## config.mk

```make
export PLATFORM = ihp-sg13g2
export DESIGN_NAME = stream_block_sum_flat
export DESIGN_NICKNAME = d
export VERILOG_FILES = /design/src/rtl/stream_block_sum_if.sv /design/src/rtl/stream_block_sum.sv /design/src/flat_wrapper.sv
export SDC_FILE = /design/constraint.sdc
export NUM_CORES = 1
export LEC_CHECK = 0
export ABC_AREA = 0
export BUFFER_PORTS_ARGS = -buffer_cell sg13g2_buf_4
export CAP_MARGIN = 10
export CORE_ASPECT_RATIO = 1.1
export CORE_MARGIN = 20
export CORE_UTILIZATION = 40
export CTS_BUF_LIST = sg13g2_buf_8
export DETAILED_ROUTE_END_ITERATION = 10
export HOLD_SLACK_MARGIN = 0.06
export PLACE_DENSITY = 0.65
export SLEW_MARGIN = 20
export SYNTH_ARGS = -nofsm -noshare
export SYNTH_HDL_FRONTEND = slang
export SYNTH_SLANG_ARGS = --single-unit
export TNS_END_PERCENT = 1
```

## constraint.sdc

```tcl
create_clock -name clk -period 2.3 [get_ports clk]
set_input_delay 0.46 -clock clk [delete_from_list [all_inputs] [get_ports clk]]
set_output_delay 0.46 -clock clk [all_outputs]
set_load 0.005 [all_outputs]
```

## src/rtl/stream_block_sum_if.sv

```systemverilog
// Handshake bundle between a sample producer, stream_block_sum and the consumer
// of its block records. The "i_" group is the sample stream into the block and
// the "o_" group is the record stream out of it.
interface stream_block_sum_if #(
  parameter int DW = 8,
  parameter int N  = 4
);
  localparam int CW = $clog2(N + 1);
  localparam int OW = DW + $clog2(N);

  logic          i_valid;
  logic          i_ready;
  logic [DW-1:0] i_data;
  logic          i_last;
  logic          o_valid;
  logic          o_ready;
  logic [OW-1:0] o_sum;
  logic [CW-1:0] o_count;
  logic          o_last;

  // Producer of samples and consumer of records.
  modport master (
    output i_valid, i_data, i_last, o_ready,
    input  i_ready, o_valid, o_sum, o_count, o_last
  );

  // The block-sum engine itself.
  modport slave (
    input  i_valid, i_data, i_last, o_ready,
    output i_ready, o_valid, o_sum, o_count, o_last
  );
endinterface

```

## src/rtl/stream_block_sum.sv

```systemverilog
// Sums each block of N unsigned samples (or a shorter block ended by i_last)
// and queues one {sum, count, last} record per block in a 2-entry FIFO.
// i_ready comes only from registers, so it has no path from o_ready/i_valid.
module stream_block_sum #(
  parameter int DW = 8,
  parameter int N  = 4
) (
  input logic           clk,
  input logic           rst,
  stream_block_sum_if.slave bus
);
  localparam int CW = $clog2(N + 1);
  localparam int OW = DW + $clog2(N);

  logic          rst_q;
  logic [OW-1:0] acc_q, acc_d;
  logic [CW-1:0] cnt_q, cnt_d;
  logic [1:0]    occ_q, occ_d;
  logic          wr_ptr_q, rd_ptr_q;

  logic [OW-1:0] fifo_sum_q  [2];
  logic [CW-1:0] fifo_cnt_q  [2];
  logic          fifo_last_q [2];

  logic          acc_fire;
  logic          close_blk;
  logic          full_blk;
  logic          pop;
  logic [CW-1:0] cnt_inc;
  logic [OW-1:0] sum_nxt;

  // Uniform gating: a full FIFO stalls every sample, not just closing ones.
  assign bus.i_ready = !rst_q && (occ_q != 2'd2);
  assign bus.o_valid = (occ_q != 2'd0);
  assign bus.o_sum   = bus.o_valid ? fifo_sum_q[rd_ptr_q]  : '0;
  assign bus.o_count = bus.o_valid ? fifo_cnt_q[rd_ptr_q]  : '0;
  assign bus.o_last  = bus.o_valid ? fifo_last_q[rd_ptr_q] : 1'b0;

  // Accumulator/counter next state and FIFO occupancy bookkeeping.
  always_comb begin
    acc_fire  = bus.i_valid & bus.i_ready;
    cnt_inc   = cnt_q + CW'(1);
    full_blk  = (cnt_inc == CW'(N));
    close_blk = acc_fire & (full_blk | bus.i_last);
    sum_nxt   = acc_q + OW'(bus.i_data);
    pop       = bus.o_valid & bus.o_ready;

    acc_d = acc_q;
    cnt_d = cnt_q;
    if (acc_fire) begin
      if (close_blk) begin
        acc_d = '0;
        cnt_d = '0;
      end else begin
        acc_d = sum_nxt;
        cnt_d = cnt_inc;
      end
    end

    case ({close_blk, pop})
      2'b10:   occ_d = occ_q + 2'd1;
      2'b01:   occ_d = occ_q - 2'd1;
      default: occ_d = occ_q;
    endcase
  end

  // Control state; reset discards any partial block and queued records.
  always_ff @(posedge clk) begin
    if (rst) begin
      rst_q    <= 1'b1;
      acc_q    <= '0;
      cnt_q    <= '0;
      occ_q    <= 2'd0;
      wr_ptr_q <= 1'b0;
      rd_ptr_q <= 1'b0;
    end else begin
      rst_q <= 1'b0;
      acc_q <= acc_d;
      cnt_q <= cnt_d;
      occ_q <= occ_d;
      if (close_blk) wr_ptr_q <= ~wr_ptr_q;
      if (pop)       rd_ptr_q <= ~rd_ptr_q;
    end
  end

  // FIFO storage; contents are masked by o_valid so no reset is needed.
  // last is only set for a short block; i_last on the N-th sample is a full block.
  always_ff @(posedge clk) begin
    if (close_blk && !rst) begin
      fifo_sum_q[wr_ptr_q]  <= sum_nxt;
      fifo_cnt_q[wr_ptr_q]  <= cnt_inc;
      fifo_last_q[wr_ptr_q] <= bus.i_last & ~full_blk;
    end
  end

endmodule

```

## src/flat_wrapper.sv

```systemverilog
// flat-port wrapper written by rule: the top's interface ports become plain ports
module stream_block_sum_flat 
#(
  parameter int DW = 8,
  parameter int N  = 4
)
  (clk, rst, bus_i_valid, bus_i_data, bus_i_last, bus_o_ready, bus_i_ready, bus_o_valid, bus_o_sum, bus_o_count, bus_o_last);
  stream_block_sum_if #(.DW(DW), .N(N)) bus_i ();
  input logic clk;
  input logic rst;
  input wire logic [$bits(bus_i.i_valid)-1:0] bus_i_valid;
  input wire logic [$bits(bus_i.i_data)-1:0] bus_i_data;
  input wire logic [$bits(bus_i.i_last)-1:0] bus_i_last;
  input wire logic [$bits(bus_i.o_ready)-1:0] bus_o_ready;
  output wire logic [$bits(bus_i.i_ready)-1:0] bus_i_ready;
  output wire logic [$bits(bus_i.o_valid)-1:0] bus_o_valid;
  output wire logic [$bits(bus_i.o_sum)-1:0] bus_o_sum;
  output wire logic [$bits(bus_i.o_count)-1:0] bus_o_count;
  output wire logic [$bits(bus_i.o_last)-1:0] bus_o_last;
  assign bus_i.i_valid = bus_i_valid;
  assign bus_i.i_data = bus_i_data;
  assign bus_i.i_last = bus_i_last;
  assign bus_i.o_ready = bus_o_ready;
  assign bus_i_ready = bus_i.i_ready;
  assign bus_o_valid = bus_i.o_valid;
  assign bus_o_sum = bus_i.o_sum;
  assign bus_o_count = bus_i.o_count;
  assign bus_o_last = bus_i.o_last;
  stream_block_sum #(.DW(DW), .N(N)) u_core (.clk(clk), .rst(rst), .bus(bus_i));
endmodule
```

# After elaboration in Yosys (flattened, before gate mapping)
# Memory sizes are Yosys's and may differ from the RTL's. A register that Yosys moved wholly into a read port is not among the register bits.
# Index checks and enable logic that the tools add are counted.
# classes
n_bitwise	8
n_eq_ne	4
n_reduce_logical	6
mux	15
n_addsub	4
# op_table
operator	n
$mux 10	2
$add 10x8->10	1
$mux 1	10
$mux 3	2
$and 1x1->1	4
$pmux 2 s2	1
$reduce_bool 2->1	2
$add 3x1->3 const B	1
$eq 3x3->1 const B	1
$not 1->1	3
$add 2x1->2 const B	1
$eq 2x1->1 const B	1
$eq 2x2->1 const B	1
$logic_and 1x1->1	2
$logic_not 1->1	2
$ne 2x2->1 const B	1
$sub 2x1->2 const B	1
$or 1x1->1	1
# totals
output_inout_bits	16
register_bits	18
word_cells	46
ramBits	28
input_bits	13
memories	3
# memory_table
memory	words	width	rd	rd_ports_with_merged_regs	wr	line	text
u_core.fifo_sum_q	2	10	1	1	1	stream_block_sum.sv:21	logic [OW-1:0] fifo_sum_q [2];
u_core.fifo_cnt_q	2	3	1	1	1	stream_block_sum.sv:22	logic [CW-1:0] fifo_cnt_q [2];
u_core.fifo_last_q	2	1	1	1	1	stream_block_sum.sv:23	logic fifo_last_q [2];

# Longest topological paths before layout
# Gate-level depths: netlist of run 1.
# depth
word_depth	7
ltp_mapped	10
ltp_nobuf	7

# Worst setup path after synthesis of run 1
# OpenSTA, ideal clock, no wires.
# synth_path
kind	input to register
from	input bus_i_data[1]
to	memory u_core.fifo_sum_q[0][8] (netlist bit)
t_required_ns	2.152
path_buffers	0
arrival_ns	1.427
setup_time_ns	0.148
setup_slack_ns	0.725
stages	7
path_cell_list	a22oi_1 or3_2 a221oi_1 a221oi_1 or2_2 o21ai_1 a221oi_1
# synth_via
elab_chain_cells	1
# synth_lines
element	line	text
start: declaration	flat_wrapper.sv:12	input wire logic [$bits(bus_i.i_data)-1:0] bus_i_data;
$add 10x8->10	stream_block_sum.sv:45	sum_nxt = acc_q + OW'(bus.i_data);
end: declaration	stream_block_sum.sv:21	
# Every way passes these cells.

# Worst setup path in the final report of run 1
# layout_path
from	input bus_i_data[0]
to	memory u_core.fifo_sum_q[1][5] (netlist bit)
# The elaborated chain is that of the path after synthesis.

==> results.md, run 1 <==
- Total length of routed wires: 9392 um
- Worst-path fanout max: 5
- Total Power: 1.958 mW
- First-pass GRT wire length: 15200 um
- RSZ-0062 raised after global routing: no
- Commonest non-fill, non-tap cell in the layout: nand2_1
- Yosys reg bits: 47
- Routability congestion estimate: 0.4895
- WL per Instance: 22.05 um
- Worst Clk Skew: 3.995 ps
- Final Net Count: 440
- Crit path cell chain: buf_4 -> a22oi_1 -> or4_1 -> and4_2 -> nor4_1 -> xor2_1 -> mux2_1
- Post_cts resized: 0
- Postcts setup bufs: 0
- CTS tree: done
- Sequential Area: 2302 um^2
- Via Count: 2480
- FILL cells: 737
- Data arrival, critical path: 1700 ps
- Commonest non-fill, non-tap cells in the layout: nand2_1, dfrbpq_1, tiehi, nor2_1, o21ai_1
- Placed Cells: 416
- Sink Count: 47
- Finished Core Util: 0.4979
- Number of global-route vias before repair: 2529
- Multi-input gate area: 2627 um^2
- Lkg Pwr: 407.3 nW
- Setup_tns: 0 ps
- Clock root buffer: buf_8
- Detailed placement HPWL: 7267 um
- Synth top area share: 0.4489
- Final min period: 1651 ps
- WP data required: 2350 ps
- Sequential fraction of the synthesis area: 0.4489
- Worst path max stage delay: 280 ps
- Initial antenna violation count: 0
- Worst min path class: reg -> reg
- DR vias/cell: 5.822
- Crit path kind: in -> reg
- CP Launch Type: input port
- Total congestion overflow: 0
- Iteration-0 DRC Markers: 73
- Tcrit/Tclk final: 0.7178
- Status: finished, final reports clean
- Rel. slew slack: 0.8425
- Syn Area/Cell: 15.13 um^2
- Drt first pass iters: 4
- Initial Utilization: 0.4207
- Inserted Clock Buffers: 9
- Largest net degree at the start of global routing: 9
- Yosys Warn Count: 1
- Clock-pin slew on the worst setup and hold paths: 30 ps
- Global-route usage over all layers: 0.05687
- Pins over their fanout limit: 0
- Main synth FF type: dfrbpq_1
- H-Tree Depth: 3
- Hold_buf cts: 0
- CORE AREA: 12190 um^2
- Tapcells: 0
- Max_cap viols: 0
- Synthesized cell area: 5129 um^2
- Maximum vdd drop: 0.003823 V
- Cell count after synthesis: 339
- Fmax: 0.6057 GHz
- CP endpoint kind: flip-flop
- PwrDens: 322.5 nW/um^2
- Final Max Slew Viols: 0
- Die area: 23490 um^2
- Die H: 158.8 um
- CTS Buffer Depth: 2
- Buffers on Ports: 28
- Worst-margin pin slew: 395.0 ps
- Final Hold Violating Endpoints: 0
- DIE WIDTH: 148.0 um
- Share of cells above drive strength 1: 0.1127
- Ports: 29
- Area Overhead vs Synth: 18.36%
- Endpoints failing setup: 0
- # DRC: 0
- Cell Rows: 30
- Post-synth top area cell: dfrbpq_1
- Antenna-violating nets left: 0
- Layout Cells excl Fill: 426
- Worst-Skew Late Latency: 170 ps
- Synth cell types: 36
- Worst path slowest cell: or4_1
- Top cells by area, synth: dfrbpq_1, nand2_1, o21ai_1
- Diode count: 0
## cell families after synthesis
family | synth area share
AOI/OAI and AO/OA | 0.1584
xor gates and xnor gates | 0.04245
buffers and inverters | 0.03750
DFF | 0.4489
muxes | 0.03891
other | 0.001415
and+or+nand+nor | 0.2724
## cells in the mapped netlist, types with 7 or more instances
cell,n
nand3b_1,7
a22oi_1,10
o21ai_1,34
nor2_1,34
dfrbpq_1,47
a221oi_1,8
xnor2_1,9
inv_1,7
nand2_1,50
nor3_1,9
a21oi_1,25
mux2_1,11
buf_1,7
and2_1,9
nand2b_1,23
## sequential cells by signal, summed over array words and instances (netlist names), named ones only
| name | count |
|---|---|
| u_core.fifo_sum_q | 20 |
| u_core.acc_q | 10 |
| u_core.fifo_cnt_q | 6 |
| u_core.cnt_q | 3 |
| u_core.fifo_last_q | 2 |
| u_core.occ_q | 2 |
| u_core.rd_ptr_q | 1 |
| u_core.rst_q | 1 |
| u_core.wr_ptr_q | 1 |
## metal layers
metal,wire length (um),track usage,part of all wire
Metal2,4789,0.1348,0.51
Metal5,0,0,0
Metal3,4394,0.09653,0.47
Metal4,207,0,0.022
## report_power, final
group | switching, mW | internal (mW)
clock network | 0.206 | 0.289
registers | 0.0331 | 1.23
logic | 0.105 | 0.0950
total | 0.344 | 1.61
## per-stage QoR
step / hold slack (ps) / instance area, um^2 / worst slack, ps
after floorplan: 262.6 / 5463 / 725.4
after global placement: 270.8 / 5853 / 509.3
after detailed placement: 277.6 / 5853 / 467.2
after CTS: 285.8 / 6071 / 656.4
after global routing: 291.2 / 6071 / 563.5
final: 280.3 / 6071 / 649.1
## worst max-delay path, delay by kind of cell
family,cells,cell delay [ps]
xor gates and xnor gates,1,230
AOI/OAI and AO/OA,1,100
and+or+nand+nor,3,690
muxes,1,130
buffers and inverters,1,80
## layout make-up
| class | instances | share of cell area |
|---|---|---|
| sequential | 47 | 0.3793 |
| multi-input combinational | 268 | 0.4328 |
| tie | 47 | 0.05619 |
| timing repair buffer | 47 | 0.08966 |
| clock inverter | 1 | 0.0008966 |
| inverter | 7 | 0.006276 |
| clock buffer | 9 | 0.03497 |
## final timing paths
check / cells past startpoint / slack [ps] / to / from
setup reg to reg: 6 / 760 / u_core.fifo_sum_q[1][5] / u_core.acc_q[1]
hold / removal: 2 / 280 / u_core.fifo_cnt_q[1][1] / u_core.fifo_cnt_q[1][1]
hold reg to reg: 2 / 280 / u_core.fifo_cnt_q[1][1] / u_core.fifo_cnt_q[1][1]
setup / recovery: 7 / 650 / u_core.fifo_sum_q[1][5] / bus_i_data[0]
Note: power is estimated with default switching activity, not from simulation.
==> run 2: changes to the inputs <==
Settings changed: ABC_AREA 0 to 1, PLACE_DENSITY 0.65 to 0.66.
Clock period 2.3 ns to 1.7 ns, I/O delays scaled along.
==> run 2 against run 1 <==
Count of clock-buffer cells in the layout stayed put; worst setup slack worse by 360 ps; synthesized cell count decreased by 20%; critical endpoint is now u_core.fifo_sum_q[0][9]; largest cell class is now sequential cells.
==> results.md, run 2 <==
- Initial Utilization: 0.4134 (-0.007270)
- Status: finished, final reports clean
- Rel. slew slack: 0.9164 (+0.07394)
- Detailed placement HPWL: 5277 um (-27%)
- Diode count: 0 (unchanged)
- Max_cap viols: 0 (unchanged)
- Largest net degree at the start of global routing: 9 (unchanged)
- Tapcells: 0 (unchanged)
- Multi-input gate area: 1756 um^2 (-33%)
- Endpoints failing setup: 0 (unchanged)
- Synthesized cell area: 4306 um^2 (-16%)
- Setup_tns: 0 ps (unchanged)
- Reg2Reg Depth: 18 (+12)
- Sink Count: 47 (unchanged)
- Clock-pin slew on the worst setup and hold paths: 30 ps (about the same)
- Ports: 29 (unchanged)
- Sequential fraction of the synthesis area: 0.5348 (+0.08587)
- Routability congestion estimate: 0.4826 (-1.4%)
- CP Launch Type: input port
- Global-route usage over all layers: 0.04782 (-0.009055)
- Share of cells above drive strength 1: 0.1667 (+0.05399)
- Final Max Slew Viols: 0 (unchanged)
- R2R setup slack: 310 ps (-450 ps)
- Final min period: 1413 ps
- Reg2Reg Launch Point: u_core.acc_q[0]
- Via Count: 1842 (-26%)
- Worst-path fanout max: 3 (-2)
- Worst Clk Skew: 2.242 ps (-1.753 ps)
- Worst-margin pin slew: 209.6 ps (-185.4 ps)
- Commonest non-fill, non-tap cells in the layout: dfrbpq_1, tiehi, a21oi_1, nand2_1
- Synth top area share: 0.5348 (+0.08587)
- Die area: 20670 um^2 (-12%)
- Antenna-violating nets left: 0 (unchanged)
- DR vias/cell: 5.117 (-12%)
- Total congestion overflow: 0 (unchanged)
- First-pass GRT wire length: 11220 um (-26%)
- Worst min path class: in -> reg
- Hold Crit Depth: 1 (-1)
- Final Net Count: 374 (-15%)
- Drt first pass iters: 4 (unchanged)
- Total length of routed wires: 6608 um (-30%)
- Data arrival, critical path: 1460 ps (-240 ps)
- Placed inst area: 5075 um^2 (-13%)
- CP endpoint kind: flip-flop
- WP data required: 1740 ps (-610 ps)
- Lkg Pwr: 342.2 nW (-16%)
- Post-synth top area cell: dfrbpq_1
- Postcts setup bufs: 0 (unchanged)
- Die H: 148.8 um (-6.3%)
- Fmax: 0.7077 GHz
- Cell count after synthesis: 272 (-20%)
- WL per Instance: 18.36 um (-17%)
- Main synth FF type: dfrbpq_1
- H-Tree Depth: 3 (unchanged)
- Count leader, synth: dfrbpq_1
- Largest registers: u_core.fifo_sum_q: 20 flops, u_core.acc_q: 10 flops, u_core.fifo_cnt_q: 6 flops
- Inserted Clock Buffers: 9 (unchanged)
- CTS tree: done
- Maximum vdd drop: 0.003961 V (+3.6%)
- Yosys Warn Count: 1 (unchanged)
- PwrDens: 498.2 nW/um^2 (+54%)
- Post-synth top cells: dfrbpq_1, a21oi_1, nand2_1
- RSZ-0062 raised after global routing: no
- Final Hold Violating Endpoints: 0 (unchanged)
- Number of flip-flops in the largest register: 20 (unchanged)
- Worst Hold Endpoint: u_core.rst_q
- Tcrit/Tclk final: 0.8312
- Yosys reg bits: 47 (unchanged)
- CORE AREA: 10410 um^2 (-15%)
- Number of global-route vias before repair: 1960 (-22%)
- Cell area after layout: 5293 um^2 (-13%)
- Post_cts resized: 0 (unchanged)
- CTS Buffer Depth: 2 (unchanged)
- Worst-Skew Late Latency: 170 ps (about the same)
- FILL cells: 628 (-15%)
- Iteration-0 DRC Markers: 58 (-21%)
- Crit path kind: in -> reg
- DIE WIDTH: 138.9 um (-6.1%)
- Pins over their fanout limit: 0 (unchanged)
- Area Overhead vs Synth: 22.92%
- Cell Rows: 28 (-6.7%)
- Finished Core Util: 0.5082 (+0.01027)
- Hold_buf cts: 0 (unchanged)
- Hold_sp: rst
- Top cells by area, synth: dfrbpq_1, a21oi_1, nand2_1
- Initial antenna violation count: 0 (unchanged)
- Sequential Area: 2302 um^2 (unchanged)
- # DRC: 0 (unchanged)
- Syn Area/Cell: 15.83 um^2 (+4.6%)
- Worst r2r dst: u_core.fifo_sum_q[0][9]
- Synth cell types: 23 (-36%)
- Clock root buffer: buf_8
- Buffers on Ports: 28 (unchanged)
- Top reg by flops: u_core.fifo_sum_q
[run 2: worst max-delay path, stage by stage]
cell	delay, ps
buf_4	70
nand2_2	60
o21ai_1	140
nand2_1	90
nand2_2	50
nand2_2	50
nand2_2	40
nand2_2	50
nand2_2	40
nand2_2	50
nand2_2	50
nand2_2	50
nand2_2	40
nand2_2	50
nand2_2	50
nand2_2	70
nand2_2	40
nand2_1	70
a21oi_1	70
[run 2: worst max-delay path by stage]
stage / start / end / cells after the start
final: bus_i_data[0] / u_core.fifo_sum_q[0][9] / 19
after global routing: u_core.acc_q[0] / u_core.fifo_sum_q[0][9] / 18
after CTS: u_core.occ_q[0] / bus_o_sum[8] / 6
after detailed placement: bus_i_data[0] / u_core.fifo_sum_q[0][9] / 19
after global placement: bus_i_data[0] / u_core.acc_q[9] / 19
after floorplan: bus_i_data[0] / u_core.acc_q[9] / 18
[run 2: area by class of cell]
cell class                      instances  share of cell area
Inverter                               27             0.02811
Clock inverter                          1            0.001028
Clock buffer                            9             0.04011
Sequential cell                        47              0.4350
Timing Repair Buffer                   44             0.09942
Multi-Input combinational cell        185              0.3318
Tie cell                               47             0.06445
[run 2: per-layer routing]
metal | vias to the layer above | global-route usage | wire length [um]
Metal5 | - | 0 | 0
Metal4 | 0 | 0 | 55
Metal3 | 10 | 0.07382 | 2917
Metal2 | 783 | 0.1243 | 3635
Metal1 | 1049 | - | -
[run 2: cell families after synthesis]
family	after synthesis	synth area share
AO/OA/AOI/OAI	74	0.1576
XOR/XNOR	16	0.05394
buffers and inverters	39	0.05563
flip-flops	47	0.5348
multiplexers	5	0.02107
other	1	0.001686
AND/OR/NAND/NOR	90	0.1753
[run 2: report_power, final]
| part | switching (mW) | internal (mW) |
|---|---|---|
| clock network | 0.267 | 0.391 |
| registers | 0.0502 | 1.69 |
| logic | 0.129 | 0.115 |
| total | 0.446 | 2.19 |
[run 2: per-stage QoR]
| step | cells | power [mW] | hold WS, ps | setup WS (ps) |
|---|---|---|---|---|
| after floorplan | 318 | 1.898 | 262.7 | 288.7 |
| after global placement | 350 | 1.987 | 280.0 | 147.4 |
| after detailed placement | 350 | 1.993 | 284.5 | 106.7 |
| after CTS | 360 | 2.661 | 270.3 | 273.0 |
| after global routing | 360 | 2.744 | 264.5 | 125.2 |
| final | 360 | 2.637 | 277.6 | 287.0 |
==> run 3: changes to the inputs <==
Settings changed: ABC_AREA 1 to 0, PLACE_DENSITY 0.66 to 0.65.
Clock period 1.7 ns to 1.4 ns, I/O delays scaled along.
==> run 3 against run 2 <==
Worst hold slack improved by 3.2 ps; count of clock-buffer cells in the layout did not move; register-to-register slack got worse by 300 ps; critical path depth fell by 11; final cell count rose by 26%; power rose by 23%; non-clock buffer count rose by 30; first-iteration DRC count rose by 76%; sequential power rose by 19%; routed wire length rose by 44%; cell area rose by 20%; critical endpoint is now u_core.fifo_sum_q[0][8]; largest cell class is now multi-input combinational cells.
==> results.md, run 3 (synthesis gave the netlist of run 1 again) <==
- Multi-input gate area: 2647 um^2 (+51%)
- Rel. slew slack: 0.9106 (-0.005811)
- Ports: 29 (unchanged)
- Tcrit/Tclk final: 0.9911
- DIE WIDTH: 148.0 um (+6.5%)
- Sink Count: 47 (unchanged)
- Drt first pass iters: 4 (unchanged)
- Commonest non-fill, non-tap cells in the layout: nand2_1, tiehi, dfrbpq_1, buf_1
- Clock root buffer: buf_8
- CP endpoint kind: flip-flop
- Total congestion overflow: 0 (unchanged)
- Data arrival, critical path: 1410 ps (-50 ps)
- CTS tree: done
- Via Count: 2520 (+37%)
- GR Layer Usage Metal4: 0.0003856 (+0.0003856)
- WL per Instance: 20.96 um (+14%)
- Fmax: 0.7207 GHz
- Setup_tns: 0 ps (unchanged)
- Number of global-route vias before repair: 2574 (+31%)
- # DRC: 0 (unchanged)
- Final min period: 1387 ps
- Crit path cell chain: a22oi_1 -> or4_1 -> buf_2 -> nand2_2 -> a221oi_1 -> or2_2 -> o21ai_1 -> a221oi_1
- Worst-path fanout max: 3 (unchanged)
- Total Power: 3.233 mW (+23%)
- Largest net degree at the start of global routing: 9 (unchanged)
- Die area: 23490 um^2 (+14%)
- Worst-Skew Late Latency: 170 ps (about the same)
- CP bufs+invs: 1 (unchanged)
- CP Launch Type: flip-flop
- Endpoints failing setup: 0 (unchanged)
- Max_cap viols: 0 (unchanged)
- Largest registers: u_core.fifo_sum_q: 20 flops, u_core.acc_q: 10 flops, u_core.fifo_cnt_q: 6 flops
- Initial Utilization: 0.4207 (+0.007270)
- Postcts setup bufs: 0 (unchanged)
- Total internal power: 2.666 mW (+22%)
- Lkg Pwr: 389.8 nW (+14%)
- Area Overhead vs Synth: 23.59%
- Buffers on Ports: 28 (unchanged)
- DR vias/cell: 5.563 (+8.7%)
- Cell Rows: 30 (+7.1%)
- PwrDens: 510.0 nW/um^2 (+2.4%)
- Pre-CTS WS: -129.0 ps (-235.6 ps)
- Worst Clk Skew: 5.849 ps (+3.607 ps)
- Worst-case hold slack: 280.8 ps (+3.184 ps)
- CTS Buffer Depth: 2 (unchanged)
- Placed Cells: 443 (+27%)
- H-Tree Depth: 3 (unchanged)
- Top reg by flops: u_core.fifo_sum_q
- Crit path kind: reg -> reg
- Status: finished, final reports clean
- Iteration-0 DRC Markers: 102 (+76%)
- Sequential Area: 2306 um^2 (+0.16%)
- Worst-margin pin slew: 224.2 ps (+14.57 ps)
- Routability congestion estimate: 0.4907 (+1.7%)
- Flop pwr share: 0.642 (-0.016)
- CORE AREA: 12190 um^2 (+17%)
- RSZ-0062 raised after global routing: yes
- WP data required: 1430 ps (-310 ps)
- Delay-heaviest family, CP: compound AO/OA/AOI/OAI gates
- FILL cells: 745 (+19%)
- Clock-pin slew on the worst setup and hold paths: 30 ps (about the same)
- Commonest non-fill, non-tap cell in the layout: nand2_1
- Global-route usage over all layers: 0.05662 (+0.008801)
- Top Usage Layer GRT: Metal2
- Diode count: 0 (unchanged)
- Total length of routed wires: 9493 um (+44%)
- Worst min path class: reg -> reg
- Worst path slowest cell: a221oi_1
- Antenna-violating nets left: 0 (unchanged)
- Pins over their fanout limit: 0 (unchanged)
- Initial antenna violation count: 0 (unchanged)
- Worst path max stage delay: 190 ps (+50 ps)
- Number of flip-flops in the largest register: 20 (unchanged)
- NetSw: 567.3 uW (+27%)
- GRT Metal2 Usage: 0.1400 (+0.01568)
- Clk network pwr share: 0.251 (+0.002)
- Die H: 158.8 um (+6.7%)
- Layout Cells excl Fill: 453 (+26%)
- Power share of the combinational group: 0.107 (+0.015)
- Final Max Slew Viols: 0 (unchanged)
- Metal3 usage: 0.09126 (+0.01744)
- Inserted Clock Buffers: 9 (unchanged)
- Tapcells: 0 (unchanged)
- Most used cell, CP: a221oi_1
- First-pass GRT wire length: 15340 um (+37%)
- Final Net Count: 467 (+25%)
- Sw Ratio: 0.1755 (+0.006382)
- Maximum vdd drop: 0.006449 V (+63%)
- Share of cells above drive strength 1: 0.1347 (-0.03201)
- Detailed placement HPWL: 7631 um (+45%)
- Fin worst setup slack: 12.51 ps (-274.5 ps)
- Final Hold Violating Endpoints: 0 (unchanged)
-- run 3: layout make-up --
| type | count | area share |
|---|---|---|
| Multi-Input combinational cell | 268 | 0.4176 |
| Clock buffer | 9 | 0.03349 |
| Tie cell | 47 | 0.05381 |
| Clock inverter | 1 | 0.0008586 |
| Timing Repair Buffer | 74 | 0.1245 |
| Sequential cell | 47 | 0.3638 |
| Inverter | 7 | 0.006010 |
-- run 3: path summary, 6_finish.rpt --
check	from	endpoint	slack (ps)	cells past startpoint
setup / recovery	u_core.acc_q[1]	u_core.fifo_sum_q[0][8]	10	8
hold / removal	u_core.fifo_cnt_q[1][1]	u_core.fifo_cnt_q[1][1]	280	2
setup reg to reg	u_core.acc_q[1]	u_core.fifo_sum_q[0][8]	10	8
hold reg to reg	u_core.fifo_cnt_q[1][1]	u_core.fifo_cnt_q[1][1]	280	2
-- run 3: power by group through the flow --
stage / registers [mW] / logic (mW) / clock network [mW]
finish: 2.07 / 0.347 / 0.811
global route: 2.09 / 0.391 / 0.880
CTS: 2.08 / 0.346 / 0.836
detailed placement: 2.09 / 0.344 / 0
global placement: 2.09 / 0.338 / 0
floorplan: 2.07 / 0.231 / 0
-- run 3: routing by layer --
layer   vias to the layer above  routed length (um)
Metal1                     1378                   -
Metal2                     1102                4883
Metal3                       38                4307
Metal4                        2                 298
Metal5                        -                   5
-- run 3: worst min-delay path: cells and delay by family (launching register included) --
kind / cells / cell delay, ps
AO/OA/AOI/OAI: 1 / 40
flip-flops: 1 / 180
AND/OR/NAND/NOR: 1 / 30
-- run 3: what timing repair did --
action / CTS / global route
endpoints found under the setup margin: 0 / 17
resized for setup: 0 / 9
hold buffers: 0 / 0
-- run 3: through the flow --
step                  util  area (um^2)
global placement    0.4996         6091
detailed placement  0.4996         6091
global route        0.5199         6340
floorplan                -         5463
CTS                 0.5174         6309
finish              0.5199         6340
